===== src/rtl/clock_pkg.sv =====
// clock_pkg: shared types, field widths and time-field helpers for the
// 12-hour clock front end (clock_ctrl_12h and its sub-modules).
package clock_pkg;

    localparam int HOUR_W = 4;
    localparam int MIN_W  = 6;

    localparam logic [HOUR_W-1:0] HOUR_MIN = 4'd1;
    localparam logic [HOUR_W-1:0] HOUR_MAX = 4'd12;
    localparam logic [MIN_W-1:0]  MIN_MAX  = 6'd59;

    // AL_* states are only reachable when the alarm feature is compiled in.
    typedef enum logic [2:0] {
        ST_RUN      = 3'd0,
        ST_SET_HOUR = 3'd1,
        ST_SET_MIN  = 3'd2,
        ST_COMMIT   = 3'd3,
        ST_AL_HOUR  = 3'd4,
        ST_AL_MIN   = 3'd5
    } state_t;

    // 12 -> 1, 1..11 -> +1; any out-of-range value also lands on 1.
    function automatic logic [HOUR_W-1:0] hour_step(input logic [HOUR_W-1:0] h);
        return (h >= HOUR_MAX || h < HOUR_MIN) ? HOUR_MIN : h + 4'd1;
    endfunction

    // 59 -> 0 with no carry into the hour field.
    function automatic logic [MIN_W-1:0] minute_step(input logic [MIN_W-1:0] m);
        return (m >= MIN_MAX) ? 6'd0 : m + 6'd1;
    endfunction

    // Keep captured counter values inside the legal range.
    function automatic logic [HOUR_W-1:0] hour_fix(input logic [HOUR_W-1:0] h);
        return (h > HOUR_MAX || h < HOUR_MIN) ? HOUR_MAX : h;
    endfunction

    function automatic logic [MIN_W-1:0] minute_fix(input logic [MIN_W-1:0] m);
        return (m > MIN_MAX) ? 6'd0 : m;
    endfunction

endpackage


===== src/rtl/btn_debounce.sv =====
// btn_debounce: 2-flop synchronizer, stable-level debounce and a one-cycle
// pulse on each accepted rising edge of an asynchronous active-high button.
module btn_debounce #(
    parameter int DEBOUNCE_CYC = 200_000
) (
    input  logic clk,
    input  logic rst_n,
    input  logic btn_raw,
    output logic press
);

    localparam int             CW       = (DEBOUNCE_CYC > 1) ? $clog2(DEBOUNCE_CYC) : 1;
    localparam logic [CW-1:0]  CNT_LAST = CW'(DEBOUNCE_CYC - 1);

    logic          sync_q1;
    logic          sync_q2;
    logic          level;
    logic [CW-1:0] cnt;

    // Bring the raw button into the clk domain.
    // NOTE: sequential state uses non-blocking assignments so every flop samples pre-edge values.
    always_ff @(posedge clk or negedge rst_n) begin
        if (!rst_n) begin
            sync_q1 <= 1'b0;
            sync_q2 <= 1'b0;
        end else begin
            sync_q1 <= btn_raw;
            sync_q2 <= sync_q1;
        end
    end

    // Accept a new level after DEBOUNCE_CYC consecutive differing samples; pulse on acceptance of a 1.
    always_ff @(posedge clk or negedge rst_n) begin
        if (!rst_n) begin
            cnt   <= '0;
            level <= 1'b0;
            press <= 1'b0;
        end else begin
            press <= 1'b0;
            if (sync_q2 == level) begin
                cnt <= '0;
            end else if (cnt == CNT_LAST) begin
                cnt   <= '0;
                level <= sync_q2;
                press <= sync_q2;
            end else begin
                cnt <= cnt + 1'b1;
            end
        end
    end

endmodule


===== src/rtl/clock_ctrl_12h.sv =====
// clock_ctrl_12h: once-per-second count enable plus a two-button time-set
// FSM that issues a one-cycle load of hour/minute/AM-PM to the counter.
// Optional feature macro: CLOCK_CTRL_ALARM_EN (alarm set states, arm toggle
// in RUN, alarm_out match); when undefined alarm_out is tied to 0.
module clock_ctrl_12h
    import clock_pkg::*;
#(
    parameter int TICK_DIV     = 10_000_000,
    parameter int DEBOUNCE_CYC = 200_000
) (
    input  logic              clk,
    input  logic              rst_n,
    input  logic              btn_mode,
    input  logic              btn_inc,
    input  logic [HOUR_W-1:0] cur_hours,
    input  logic [MIN_W-1:0]  cur_minutes,
    input  logic              cur_am_pm,
    output logic              tick_en,
    output logic              load,
    output logic [HOUR_W-1:0] load_hours,
    output logic [MIN_W-1:0]  load_minutes,
    output logic              load_am_pm,
    output logic [1:0]        set_mode,
    output logic              blink,
    output logic              alarm_out
);

    localparam int            PW       = $clog2(TICK_DIV);
    localparam logic [PW-1:0] PRE_LAST = PW'(TICK_DIV - 1);
    localparam logic [PW-1:0] PRE_HALF = PW'(TICK_DIV / 2);

    state_t            state;
    logic [PW-1:0]     pre;
    logic [HOUR_W-1:0] sh_hours;
    logic [MIN_W-1:0]  sh_minutes;
    logic              sh_am_pm;
    logic              mode_p;
    logic              inc_p;
    logic              editing;

`ifdef CLOCK_CTRL_ALARM_EN
    logic [HOUR_W-1:0] al_hours;
    logic [MIN_W-1:0]  al_minutes;
    logic              al_am_pm;
    logic              armed;
`endif

    btn_debounce #(.DEBOUNCE_CYC(DEBOUNCE_CYC)) u_db_mode (
        .clk     (clk),
        .rst_n   (rst_n),
        .btn_raw (btn_mode),
        .press   (mode_p)
    );

    btn_debounce #(.DEBOUNCE_CYC(DEBOUNCE_CYC)) u_db_inc (
        .clk     (clk),
        .rst_n   (rst_n),
        .btn_raw (btn_inc),
        .press   (inc_p)
    );

    // Prescaler: free-running wrap counter, held at 0 through COMMIT to re-phase the second.
    always_ff @(posedge clk or negedge rst_n) begin
        if (!rst_n)
            pre <= '0;
        else if (state == ST_COMMIT || pre == PRE_LAST)
            pre <= '0;
        else
            pre <= pre + 1'b1;
    end

    // Time-set FSM with its shadow (and alarm) registers; mode press wins over inc press.
    // NOTE: shadow registers are reset so load_* show 12:00 AM and a mid-edit reset discards edits.
    always_ff @(posedge clk or negedge rst_n) begin
        if (!rst_n) begin
            state      <= ST_RUN;
            sh_hours   <= HOUR_MAX;
            sh_minutes <= '0;
            sh_am_pm   <= 1'b0;
`ifdef CLOCK_CTRL_ALARM_EN
            al_hours   <= HOUR_MAX;
            al_minutes <= '0;
            al_am_pm   <= 1'b0;
            armed      <= 1'b0;
`endif
        end else begin
            case (state)
                ST_RUN: begin
                    if (mode_p) begin
                        sh_hours   <= hour_fix(cur_hours);
                        sh_minutes <= minute_fix(cur_minutes);
                        sh_am_pm   <= cur_am_pm;
                        state      <= ST_SET_HOUR;
                    end
`ifdef CLOCK_CTRL_ALARM_EN
                    else if (inc_p) begin
                        armed <= ~armed;
                    end
`endif
                end
                ST_SET_HOUR: begin
                    if (mode_p) begin
                        state <= ST_SET_MIN;
                    end else if (inc_p) begin
                        sh_hours <= hour_step(sh_hours);
                        if (sh_hours == HOUR_MAX - 4'd1)
                            sh_am_pm <= ~sh_am_pm;
                    end
                end
                ST_SET_MIN: begin
                    if (mode_p) begin
`ifdef CLOCK_CTRL_ALARM_EN
                        state <= ST_AL_HOUR;
`else
                        state <= ST_COMMIT;
`endif
                    end else if (inc_p) begin
                        sh_minutes <= minute_step(sh_minutes);
                    end
                end
`ifdef CLOCK_CTRL_ALARM_EN
                ST_AL_HOUR: begin
                    if (mode_p) begin
                        state <= ST_AL_MIN;
                    end else if (inc_p) begin
                        al_hours <= hour_step(al_hours);
                        if (al_hours == HOUR_MAX - 4'd1)
                            al_am_pm <= ~al_am_pm;
                    end
                end
                ST_AL_MIN: begin
                    if (mode_p)
                        state <= ST_COMMIT;
                    else if (inc_p)
                        al_minutes <= minute_step(al_minutes);
                end
`endif
                ST_COMMIT: state <= ST_RUN;
                default:   state <= ST_RUN;
            endcase
        end
    end

    // Decode the user-visible mode code from the state register.
    // NOTE: a default assignment first keeps this always_comb free of inferred latches.
    always_comb begin
        set_mode = 2'd0;
        case (state)
            ST_SET_HOUR, ST_AL_HOUR: set_mode = 2'd1;
            ST_SET_MIN, ST_AL_MIN:   set_mode = 2'd2;
            ST_COMMIT:               set_mode = 2'd3;
            default:                 set_mode = 2'd0;
        endcase
    end

    assign editing      = (state == ST_SET_HOUR) || (state == ST_SET_MIN) ||
                          (state == ST_AL_HOUR)  || (state == ST_AL_MIN);
    assign tick_en      = (state == ST_RUN) && (pre == PRE_LAST);
    assign blink        = editing && (pre < PRE_HALF);
    assign load         = (state == ST_COMMIT);
    assign load_hours   = sh_hours;
    assign load_minutes = sh_minutes;
    assign load_am_pm   = sh_am_pm;

`ifdef CLOCK_CTRL_ALARM_EN
    assign alarm_out = (state == ST_AL_HOUR || state == ST_AL_MIN) ? (pre < PRE_HALF) :
                       (armed && cur_hours == al_hours && cur_minutes == al_minutes &&
                        cur_am_pm == al_am_pm);
`else
    assign alarm_out = 1'b0;
`endif

endmodule


===== config.mk =====
export PLATFORM = asap7
export DESIGN_NAME = clock_ctrl_12h
export DESIGN_NICKNAME = d
export VERILOG_FILES = /design/src/rtl/clock_pkg.sv /design/src/rtl/btn_debounce.sv /design/src/rtl/clock_ctrl_12h.sv
export SDC_FILE = /design/constraint.sdc
export NUM_CORES = 1
export LEC_CHECK = 0
export BUFFER_PORTS_ARGS = -buffer_cell BUFx2_ASAP7_75t_R
export CAP_MARGIN = 20
export CELL_PAD_IN_SITES_DETAIL_PLACEMENT = 0
export CELL_PAD_IN_SITES_GLOBAL_PLACEMENT = 2
export CORE_MARGIN = 1.5
export CORE_UTILIZATION = 38
export CORNER = WC
export CTS_BUF_LIST = BUFx16f_ASAP7_75t_R
export CTS_CLUSTER_DIAMETER = 15
export DETAILED_ROUTE_END_ITERATION = 16
export GPL_ROUTABILITY_DRIVEN = 0
export PLACE_DENSITY_LB_ADDON = 0.1
export SLEW_MARGIN = 20
export SYNTH_ARGS = -nofsm -noshare
export SYNTH_HDL_FRONTEND = slang
export SYNTH_HIERARCHICAL = 1
export SYNTH_MINIMUM_KEEP_SIZE = 0
export SYNTH_SLANG_ARGS = --single-unit

===== constraint.sdc =====
# times in ps, capacitances in fF
create_clock -name clk -period 520 [get_ports clk]
set_clock_uncertainty 10 [all_clocks]
set_input_delay 78 -clock clk [delete_from_list [all_inputs] [get_ports clk]]
set_output_delay 78 -clock clk [all_outputs]
set_load 1 [all_outputs]

# [Word level (Yosys, flattened, before mapping)]
# Cells that the tools add are included.
[totals] reg_bits=82 latch_bits=0 ramBits=0 romBits=0 mem_count=0
[op_classes] addsub=5 n_mul=0 div=0 magnitude_cmp=7 n_eq_ne=19 shift=0 muxes=31 bitwise_logic=3 n_reduce_logical=19
[op_table] operator="$mux 18" n=4
[op_table] operator="$add 18x1->18 const B" n=2
[op_table] operator="$eq 18x18->1 const B" n=2
[op_table] operator="$mux 6" n=5
[op_table] operator="$add 24x1->24 const B" n=1
[op_table] operator="$eq 24x24->1 const B" n=1
[op_table] operator="$lt 24x23->1 const B" n=1
[op_table] operator="$mux 24" n=1
[op_table] operator="$mux 4" n=5
[op_table] operator="$pmux 6 s2" n=1
[op_table] operator="$ne 2x1->1 const B" n=5
[op_table] operator="$mux 3" n=3
[op_table] operator="$pmux 3 s3" n=1
[op_table] operator="$lt 4x1->1 const B" n=2
[op_table] operator="$mux 1" n=8
[op_table] operator="$pmux 4 s2" n=1
[op_table] operator="$reduce_and 4->1" n=2
[op_table] operator="$add 6x1->6 const B" n=1
[op_table] operator="$eq 3x2->1 const B" n=2
[op_table] operator="$eq 3x3->1 const B" n=2
[op_table] operator="$ge 6x6->1 const B" n=1
[op_table] operator="$gt 6x6->1 const B" n=1
[op_table] operator="$logic_or 1x1->1" n=6
[op_table] operator="$ne 2x2->1 const B" n=3
[op_table] operator="16 further kinds" n=23

# [Depth between registers and ports, before layout]
# Gate-level depths: netlist of run 1.
[depth] ltp_word=6 ltp_mapped=7 ltp_nobuf=6

# [By module]
# The synthesis of run 1 kept the hierarchy.
[by_module_without_submodules] module="clock_ctrl_12h" n_inst=1 cells_each=235 area_per_inst_um2=32.047 seq_area_each_um2=14.026
[by_module_without_submodules] module="btn_debounce" n_inst=2 cells_each=98 area_per_inst_um2=15.994 seq_area_each_um2=8.340

# [Least setup slack after synthesis of run 1]
# No wires, ideal clock.
[synth_timing] path_kind="reg-to-reg" start="register pre[0]" end="register pre[22]" arrival_ps=495.2 t_required_ps=499.4 path_slack_ps=4.2 stages_incl_launch_ff=8 path_buffers=2 cell_sequence="DFFASRHQNx1 OR5x1 OR3x1 OR4x1 OA21x2 BUFx6f OA211x2 BUFx6f"
[synth_between] elab_chain_cells=3 elab_cells_between_ends=4
[synth_lines] item="start: declaration" line="clock_ctrl_12h.sv:33" source="logic [PW-1:0] pre;"
[synth_lines] item="start signal: assignment" line="clock_ctrl_12h.sv:69" source="pre <= pre + 1'b1;"
[synth_lines] item="branches (longest 2 deep; another with $add 24x1->24)"
[synth_lines] item="$mux 24 *" line="clock_ctrl_12h.sv:66" source="else if (state == ST_COMMIT || pre == PRE_LAST)"
# Mark *: on every way between the ends.
# A chain may end at the register's enable or synchronous reset.

# [Worst setup path after layout of run 1]
[layout_timing] start="register pre[2]" end="output port tick_en"
[layout_between] elab_chain_cells=2
[layout_lines] item="$eq 24x24->1" line="clock_ctrl_12h.sv:158" source="assign tick_en = (state == ST_RUN) && (pre == PRE_LAST);"
[layout_lines] item="$logic_and 1x1->1" line="clock_ctrl_12h.sv:158"
[layout_lines] item="end: declaration" line="clock_ctrl_12h.sv:18" source="output logic tick_en,"
# Every way passes these cells.

==> impl_metrics.tcl, run 1 <==
set metrics [dict create \
    path_depth 5 \
    drt-pass1-iter-count 4 \
    min_path_type "primary input to asynchronous set/reset pin" \
    clkTransAtPathRegs_ps 16 \
    grt_max_degree 47 \
    post_drt_wl_per_cell_um 1.81 \
    synth.avg_cell_area_um2 0.149 \
    hold_viol 0 \
    yosys_warnings 34 \
    yosysSeqAreaShare 0.480 \
    crit_buf_inv 1 \
    cts_buffers 9 \
    fin_crit_ps 514 \
    max_freq_mhz 1950 \
    seq_area_um2 30.7 \
    regToRegSetupSlack_ps 10 \
    end_kind "output port" \
    core_region_area_um2 164 \
    die_w_um 16.0 \
    fp-row-count 47 \
    synth_area_um2 64.0 \
    final_area_um2 76.4 \
    ys_seq_elements 81 \
    p_int_uw 188 \
    drive_gt1_frac 0.273 \
    netlist_instances 431 \
    p_comb_frac 0.062 \
    dieArea_um2 255 \
    path_max_fanout 3 \
    drv_cap 0 \
    final.setup.tns_ps 0 \
    tritoncts "built" \
    critical_path.max_stage_delay_ps 103 \
    pre_cts_slack_ps 30.4 \
    synth_area_leaders "DFFASRHQNx1 (48%), AND3x1 (5.6%), NAND2x1 (5.2%)" \
    cpMaxStageDelayCell "DFFASRHQNx1" \
    grt.overflow.total 0 \
    leakage_nw 823 \
    ios 32 \
    status "complete, no violations" \
    cts_root_buf "BUFx16f" \
    layout_common_cells "DFFASRHQNx1 (81), TIEHIx1 (81), BUFx2 (54)" \
    vias 4358 \
    setup_viol 0 \
    power_switching_uw 72.3 \
    htreeDepth 3 \
    path_cells "OR5x1, OR3x1, OR4x1, NOR3x1, BUFx3" \
    portBuffers 30 \
    rr_worst_depth 7 \
    power_uw 261 \
    grt_pass1_vias 4018 \
    postLayoutCoreUtil 0.465 \
    switching_share 0.277 \
    relSlewSlack 0.591 \
    cts_sinks 81 \
    crit_required_ps 432 \
    drcViolationCount 0 \
    wirelength_mm 1.19 \
    cellPowerDensity_mw_per_mm2 3420 \
    antenna_left 0 \
    drtIter0Drc 127 \
    p_clk_frac 0.602 \
    nets 575 \
    antennaDiodeCount 0 \
    routed_via_density 6.61 \
    critPathArrivalTime_ps 426 \
    area_delta_synth_final_pct 19.3 \
    final_max_slew_viol_count 0 \
    clock_latency_ps 67 \
    rr_endpoint "pre[11]" \
    min_period_over_period 0.989 \
    startpoint "pre[2]" \
    worstSetupPathType "flip-flop to output port" \
    place_area_um2 71.3 \
    worst_setup_path_start_kind "flip-flop" \
    ir_drop_v 0.00159 \
    dpl.hpwl_um 839 \
    multiInputGateArea_um2 29.4 \
    num-fill-cells 890 \
    r2r-start "pre[2]" \
    path_delay_family "simple AND/OR/NAND/NOR gates" \
    endpoint "tick_en" \
    cts_buffer_depth 2 \
    grt_usage 0.0570 \
    synth_top_area_share 0.480 \
    start_util 0.389 \
    die_h_um 16.0 \
    tightestPinTransition_ps 131 \
    grt_pass1_wl_mm 1.96 \
    synth_cell_types 35 \
    synth_area_leader_cell "DFFASRHQNx1" \
    rsz0062_at_grt "true" \
    pwr-share-seq 0.336 \
    setup_ws_ps 5.96 \
]
==> cell usage after synthesis, drive strengths merged <==
library cell  instances
TIELO                 1
OAI22                 1
NOR2                  4
AO22                  3
INV                  35
OR3                  36
AO32                  6
OA21                 15
AO21                 14
AOI22                 2
AND4                  2
OR2                  14
XNOR2                 4
NOR3                  6
TIEHI                 3
OAI21                23
AO221                 2
AOI211                1
OA211                 9
OR4                  22
DFFASRHQN            81
AOI21                 7
NAND2                38
OR5                  10
XOR2                  8
AND3                 45
BUF                  23
AND2                 16
==> per-layer routing <==
metal,up-vias,share of wire,GRT usage,wire [um]
M1,1690,-,-,-
M2,2507,0.46,0.143,547
M3,135,0.47,0.105,556
M4,26,0.046,0.0127,55
M5,0,0.026,0.0190,31
M6,0,0,0,0
M7,-,0,0,0
==> per-stage QoR <==
step | cells | hold WS, ps
after floorplan | 509 | 25.2
after global placement | 624 | 58.5
after detailed placement | 624 | 58.9
after CTS | 646 | 0.653
after global routing | 659 | 2.79
final | 659 | 4.44
==> sequential cells by signal (all words and copies together) (netlist names) <==
signal	cells
load_am_pm	1
load_hours	4
load_minutes	6
pre	24
state	2
u_db_inc/cnt	18
u_db_inc/level	1
u_db_inc/press	1
u_db_inc/sync_q1	1
u_db_inc/sync_q2	1
u_db_mode/cnt	18
u_db_mode/level	1
u_db_mode/press	1
u_db_mode/sync_q1	1
u_db_mode/sync_q2	1
==> logic make-up after synthesis <==
family | after synthesis | share of synthesized area
other | 4 | 0.00273
AND/OR/NAND/NOR | 193 | 0.284
AO/OA/AOI/OAI | 83 | 0.145
flip-flops | 81 | 0.480
buffers and inverters | 58 | 0.0587
XOR/XNOR | 12 | 0.0301
==> timing repair <==
item                                    in CTS  in global routing
endpoints found under the setup margin       2                  2
hold buffers                                 0                  2
setup buffers                                6                  9
gates cloned                                 0                  0
pin swaps                                    0                  6
hold endpoints to repair                     0                  2
gates resized for setup                      0                  2
==> power by group through the flow <==
stage / sequential, mW / combinational, mW / clock, mW
finish: 0.0879 / 0.0162 / 0.157
global route: 0.0879 / 0.0175 / 0.166
CTS: 0.0879 / 0.0152 / 0.160
detailed placement: 0.0895 / 0.0151 / 0
global placement: 0.0895 / 0.0151 / 0
floorplan: 0.0896 / 0.00907 / 0
==> worst min path at each step <==
stage	from	endpoint	slack, ps	depth (start not counted)
2_1_floorplan	rst_n	load_hours[2]	25	0
3_3_place_gp	u_db_inc/sync_q1	u_db_inc/sync_q2	58	1
3_5_place_dp	u_db_inc/sync_q1	u_db_inc/sync_q2	59	1
4_1_cts	btn_mode	u_db_mode/sync_q1	0.7	1
5_1_grt	rst_n	pre[10]	3	1
6_report	rst_n	pre[9]	4	1
==> cell type report <==
| cell class | instances | share of cell area |
|---|---|---|
| clock buffer | 9 | 0.0378 |
| clock inverter | 7 | 0.00611 |
| inverter | 35 | 0.0200 |
| multi-input combinational | 288 | 0.385 |
| sequential | 81 | 0.402 |
| tap | 94 | 0.0359 |
| tie | 82 | 0.0469 |
| timing repair buffer | 63 | 0.0668 |
Note: power is estimated with default switching activity, not from simulation.
==> inputs of run 2 (changes only) <==
--- a/config.mk
+++ b/config.mk
@@ -10,12 +10,11 @@
 export CELL_PAD_IN_SITES_DETAIL_PLACEMENT = 0
 export CELL_PAD_IN_SITES_GLOBAL_PLACEMENT = 2
 export CORE_MARGIN = 1.5
-export CORE_UTILIZATION = 38
+export CORE_UTILIZATION = 40
 export CORNER = WC
 export CTS_BUF_LIST = BUFx16f_ASAP7_75t_R
 export CTS_CLUSTER_DIAMETER = 15
 export DETAILED_ROUTE_END_ITERATION = 16
-export GPL_ROUTABILITY_DRIVEN = 0
 export PLACE_DENSITY_LB_ADDON = 0.1
 export SLEW_MARGIN = 20
 export SYNTH_ARGS = -nofsm -noshare
==> constraint.sdc (replaced) <==
# times in ps, capacitances in fF
create_clock -name clk -period 511 [get_ports clk]
set_clock_uncertainty 10 [all_clocks]
set_input_delay 76.65 -clock clk [delete_from_list [all_inputs] [get_ports clk]]
set_output_delay 76.65 -clock clk [all_outputs]
set_load 1 [all_outputs]
==> impl_metrics.tcl, run 2 (synthesis results as in run 1) <==
set metrics [dict create \
    status "complete, no violations" \
    fin_crit_ps 505 \
    rr_endpoint "pre[21]" \
    grt_usage 0.0600 \
    vias 4429 \
    rr_worst_depth 7 \
    leakage_nw 818 \
    fin_cells 657 \
    drt-pass1-iter-count 4 \
    use_m3 0.113 \
    whs_ps 28.9 \
    portBuffers 30 \
    routed_via_density 6.74 \
    path_max_fanout 2 \
    dieArea_um2 245 \
    largest_reg_flops 24 \
    cts_sinks 81 \
    layout_common_cells "DFFASRHQNx1 (81), TIEHIx1 (81), BUFx2 (54)" \
    biggestRegsByFlops "pre (24), u_db_inc/cnt (18), u_db_mode/cnt (18)" \
    endpoint "tick_en" \
    wirelength_mm 1.18 \
    p_int_uw 190 \
    die_w_um 15.7 \
    num-fill-cells 845 \
    p_comb_frac 0.060 \
    clkTransAtPathRegs_ps 16 \
    largest_register "pre" \
    final_max_slew_viol_count 0 \
    htreeDepth 3 \
    p_clk_frac 0.598 \
    die_h_um 15.7 \
    grt_pass1_vias 4014 \
    crit_required_ps 424 \
    grt.overflow.total 0 \
    cts_root_buf "BUFx16f" \
    post_drt_wl_per_cell_um 1.80 \
    start_util 0.408 \
    grtUsagem4 0.0136 \
    startpoint "pre[4]" \
    max_freq_mhz 1980 \
    regToRegSetupSlack_ps 8 \
    end_kind "output port" \
    setup_ws_ps 6.10 \
    fp-row-count 46 \
    busiest_layer "M2" \
    min_path_type "primary input to flip-flop" \
    use_m2 0.145 \
    cts_buffers 9 \
    worstSetupPathType "flip-flop to output port" \
    r2r-start "pre[6]" \
    power_switching_uw 70.7 \
    relSlewSlack 0.340 \
    switching_share 0.270 \
    pre_cts_slack_ps 19.9 \
    clock_latency_ps 66 \
    setup_viol 0 \
    ir_drop_v 0.00217 \
    hold_viol 0 \
    drive_gt1_frac 0.273 \
    cellPowerDensity_mw_per_mm2 3440 \
    cts_buffer_depth 2 \
    nets 575 \
    drv_cap 0 \
    core_region_area_um2 157 \
    rsz0062_at_grt "true" \
    grt_max_degree 43 \
    min_period_over_period 0.988 \
    worst_setup_path_start_kind "flip-flop" \
    antenna_left 0 \
    dpl.hpwl_um 849 \
    globalplace.congestion 0.524 \
    ios 32 \
    tritoncts "built" \
    critPathArrivalTime_ps 418 \
    pwr-share-seq 0.342 \
    tightestPinTransition_ps 211 \
    antennaDiodeCount 0 \
    drtIter0Drc 85 \
    drcViolationCount 0 \
    dp_cells 626 \
    grt_pass1_wl_mm 1.95 \
    area_delta_synth_final_pct 18.8 \
]
## run 2: power groups by stage
stage | clock, mW | sequential (mW) | combinational, mW
floorplan | 0 | 0.0911 | 0.00922
global placement | 0 | 0.0910 | 0.0154
detailed placement | 0 | 0.0910 | 0.0155
global route | 0.164 | 0.0895 | 0.0169
finish | 0.156 | 0.0895 | 0.0158
CTS | 0.159 | 0.0895 | 0.0155
## run 2: what timing repair did
item | CTS | global route
pin swaps | 4 | 9
setup buffers | 10 | 3
endpoints found under the hold margin | 0 | 2
hold buffers | 0 | 2
setup endpoints to repair | 2 | 2
resized for setup | 0 | 3
## run 2: worst min-delay path by stage
stage	startpoint	endpoint	slack, ps	cells after the start
global route	btn_mode	u_db_mode/sync_q1	26	2
global placement	u_db_inc/sync_q1	u_db_inc/sync_q2	59	1
detailed placement	u_db_inc/sync_q1	u_db_inc/sync_q2	59	1
floorplan	rst_n	load_hours[2]	24	0
CTS	btn_mode	u_db_mode/sync_q1	0.5	1
finish	btn_mode	u_db_mode/sync_q1	29	2
## run 2: layout make-up
| type | instances | area [um^2] | share of cell area |
|---|---|---|---|
| Clock buffer | 9 | 2.89 | 0.0380 |
| Multi-Input combinational cell | 288 | 29.4 | 0.387 |
| Timing Repair Buffer | 63 | 4.87 | 0.0640 |
| Tap cell | 92 | 2.68 | 0.0353 |
| Tie cell | 82 | 3.59 | 0.0472 |
| Inverter | 35 | 1.53 | 0.0201 |
| Clock inverter | 7 | 0.394 | 0.00518 |
| Sequential cell | 81 | 30.7 | 0.404 |
## run 2: routing by layer
layer  vias to the layer above  part of all wire  wire length [um]
M7                           -                 0                 0
M6                           0                 0                 0
M5                           0             0.030                36
M4                          26             0.051                60
M3                         162              0.48               566
M2                        2551              0.44               520
M1                        1690                 -                 -
## run 2: metrics by stage
stage | area [um^2] | TNS [ps] | util | total power [mW]
after floorplan | 67.4 | 0 | - | 0.100
after detailed placement | 71.6 | 0 | 0.456 | 0.107
after global placement | 71.6 | 0 | 0.456 | 0.106
final | 76.0 | 0 | 0.485 | 0.261
after global routing | 76.0 | -6.79 | 0.485 | 0.270
after CTS | 75.6 | 0 | 0.482 | 0.264
## run 2: worst max-delay path, stage by stage, from the launching register on
cell and delay [ps]:
DFFASRHQNx1 92, OR5x1 84, OR3x1 53, OR4x1 70, NOR3x1 23, BUFx3 31
==> inputs of run 3 (changes only) <==
--- a/config.mk
+++ b/config.mk
@@ -5,6 +5,7 @@
 export SDC_FILE = /design/constraint.sdc
 export NUM_CORES = 1
 export LEC_CHECK = 0
+export ABC_AREA = 1
 export BUFFER_PORTS_ARGS = -buffer_cell BUFx2_ASAP7_75t_R
 export CAP_MARGIN = 20
 export CELL_PAD_IN_SITES_DETAIL_PLACEMENT = 0
==> impl_metrics.tcl, run 3 <==
set metrics [dict create \
    worst_setup_path_start_kind "flip-flop" \
    regToRegSetupSlack_ps 80 \
    cts_buffers 9 \
    drtIter0Drc 64 \
    dieArea_um2 304 \
    busiest_layer "M2" \
    fin_crit_ps 487 \
    critical_path.max_stage_delay_ps 125 \
    clock_latency_ps 66 \
    synth_area_leader_cell "DFFASRHQNx1" \
    area_delta_synth_final_pct 13.1 \
    synth_area_um2 83.4 \
    portBuffers 30 \
    fp-row-count 53 \
    crit_top_cell "NOR2x1" \
    largest_register "pre" \
    layout_common_cells "NAND2x1 (95), NOR2x1 (87), DFFASRHQNx1 (81), TIEHIx1 (81), INVx1 (66)" \
    synth_cell_types 38 \
    holdPathStages 2 \
    synth_top_area_share 0.368 \
    final_max_slew_viol_count 0 \
    antenna_left 0 \
    ys_seq_elements 81 \
    async_reset_ff_frac 1.00 \
    cts_setup_buffers 0 \
    layout_commonest_cell "NAND2x1" \
    status "complete, no violations" \
    rsz0062_at_grt "false" \
    wirelength_mm 1.42 \
    leakage_nw 1010 \
    synthMostInstantiatedCell "NAND2x1" \
    ios 32 \
    path_max_fanout 5 \
    routed_via_density 6.15 \
    biggestRegsByFlops "pre (24), u_db_inc/cnt (18), u_db_mode/cnt (18)" \
    yosysSeqAreaShare 0.368 \
    synth_commonest_cells "NAND2x1 (95), NOR2x1 (87), DFFASRHQNx1 (81), INVx1 (66), OAI21x1 (32)" \
    relSlewSlack 0.387 \
    grt_max_degree 49 \
    use_m2 0.144 \
    post_drt_wl_per_cell_um 1.70 \
    antennaDiodeCount 0 \
    htreeDepth 3 \
    power_uw 270 \
    num-fill-cells 1066 \
    wl_m3_um 699 \
    wl_m4_um 55 \
    grtUsagem4 0.0115 \
    max_freq_mhz 2050 \
    grt.overflow.total 0 \
    cellPowerDensity_mw_per_mm2 2870 \
    yosys_warnings 34 \
    grt_pass1_wl_mm 2.37 \
    worstSetupPathType "flip-flop to output port" \
    hold_viol 0 \
    core_region_area_um2 206 \
    dpl.hpwl_mm 1.09 \
    critPathArrivalTime_ps 400 \
    drcViolationCount 0 \
    largest_reg_flops 24 \
    synth_area_leaders "DFFASRHQNx1 (37%), NAND2x1 (10%), NOR2x1 (9.1%)" \
    grt_pass1_vias 4791 \
    cts_root_buf "BUFx16f" \
    synth.avg_cell_area_um2 0.137 \
    drt-pass1-iter-count 3 \
    cts_buffer_depth 2 \
    min_path_type "primary input to flip-flop" \
    wl_m2_um 631 \
    min_to "u_db_mode/sync_q1" \
    rr_worst_depth 7 \
    use_m3 0.117 \
    cts.repair.resized 0 \
    postLayoutCoreUtil 0.457 \
    die_w_um 17.4 \
    ys.flop_type "DFFASRHQNx1" \
    nets 737 \
    ir_drop_v 0.00167 \
    tightestPinTransition_ps 196 \
    ctsHoldBuffers 2 \
    min_from "btn_mode" \
    start_util 0.404 \
    multiInputGateArea_um2 47.2 \
    clkTransAtPathRegs_ps 16 \
    setup_viol 0 \
    globalplace.congestion 0.544 \
    crit_required_ps 424 \
    end_kind "output port" \
    drv_cap 0 \
    r2r-start "state[0]" \
    die_h_um 17.4 \
    netlist_instances 609 \
    seq_area_um2 30.7 \
    vias 5119 \
    tritoncts "built" \
    drive_gt1_frac 0.247 \
    cpMaxStageDelayCell "DFFASRHQNx1" \
    rr_endpoint "load_hours[1]" \
    whs_ps 28.7 \
    path_cells "INVx1, NOR2x1, NAND2x1, NOR2x1, NAND3x1, NOR3x1, BUFx2" \
    final.setup.tns_ps 0 \
    min_period_over_period 0.953 \
    cts_sinks 81 \
    grt_usage 0.0598 \
]
-- run 3: cell types whose count changed after synthesis, moves of 22 or more --
cell and change:
NAND2x1 +57, NOR2x1 +83, OR3x1 -33, NOR2x2 +31
AOI21x1 +22, INVx1 +31
-- run 3: routing by layer --
layer | up-vias | share of wire
M1 | 2033 | -
M2 | 2928 | 0.44
M3 | 130 | 0.49
M4 | 28 | 0.039
M5 | 0 | 0.023
M6 | 0 | 0
M7 | - | 0
-- run 3: power by group --
| group | switching, mW | internal [mW] |
|---|---|---|
| registers | 0.00142 | 0.0915 |
| clock network | 0.0635 | 0.0981 |
| logic | 0.0109 | 0.00410 |
-- run 3: logic make-up after synthesis --
group	after synthesis	synth area share
AO/OA/AOI/OAI	93	0.124
other	4	0.00210
AND/OR/NAND/NOR	315	0.392
buffers and inverters	91	0.0648
flip-flops	81	0.368
XOR/XNOR	25	0.0484
-- run 3: worst max-delay path, delay by kind of cell (launching register included) --
kind	cells	cell delay [ps]
buffers and inverters	2	78
and+or+nand+nor	5	130
DFF	1	125
-- run 3: through the flow --
stage	instance area, um^2	std cells	setup slack [ps]
floorplan	86.9	687	118
global placement	90.9	815	88.2
detailed placement	90.9	815	80.2
CTS	94.4	832	20.3
global route	94.4	832	8.38
finish	94.4	832	24.2
-- run 3: worst max path at each step --
stage                     startpoint               to  depth (start not counted)
final                        pre[11]          tick_en                          7
after global routing         pre[11]          tick_en                          7
after floorplan               pre[0]          pre[16]                          7
after CTS                    pre[11]          tick_en                          7
after global placement      state[0]  load_minutes[5]                          5
after detailed placement    state[0]    load_hours[1]                          7
-- run 3: layout make-up --
type                       instances  area share
clock buffer                       9      0.0306
clock inverter                     6     0.00479
inverter                          78      0.0394
multi-input combinational        433       0.500
sequential                        81       0.325
tap                              106      0.0328
tie                               82      0.0380
timing repair buffer              37      0.0295
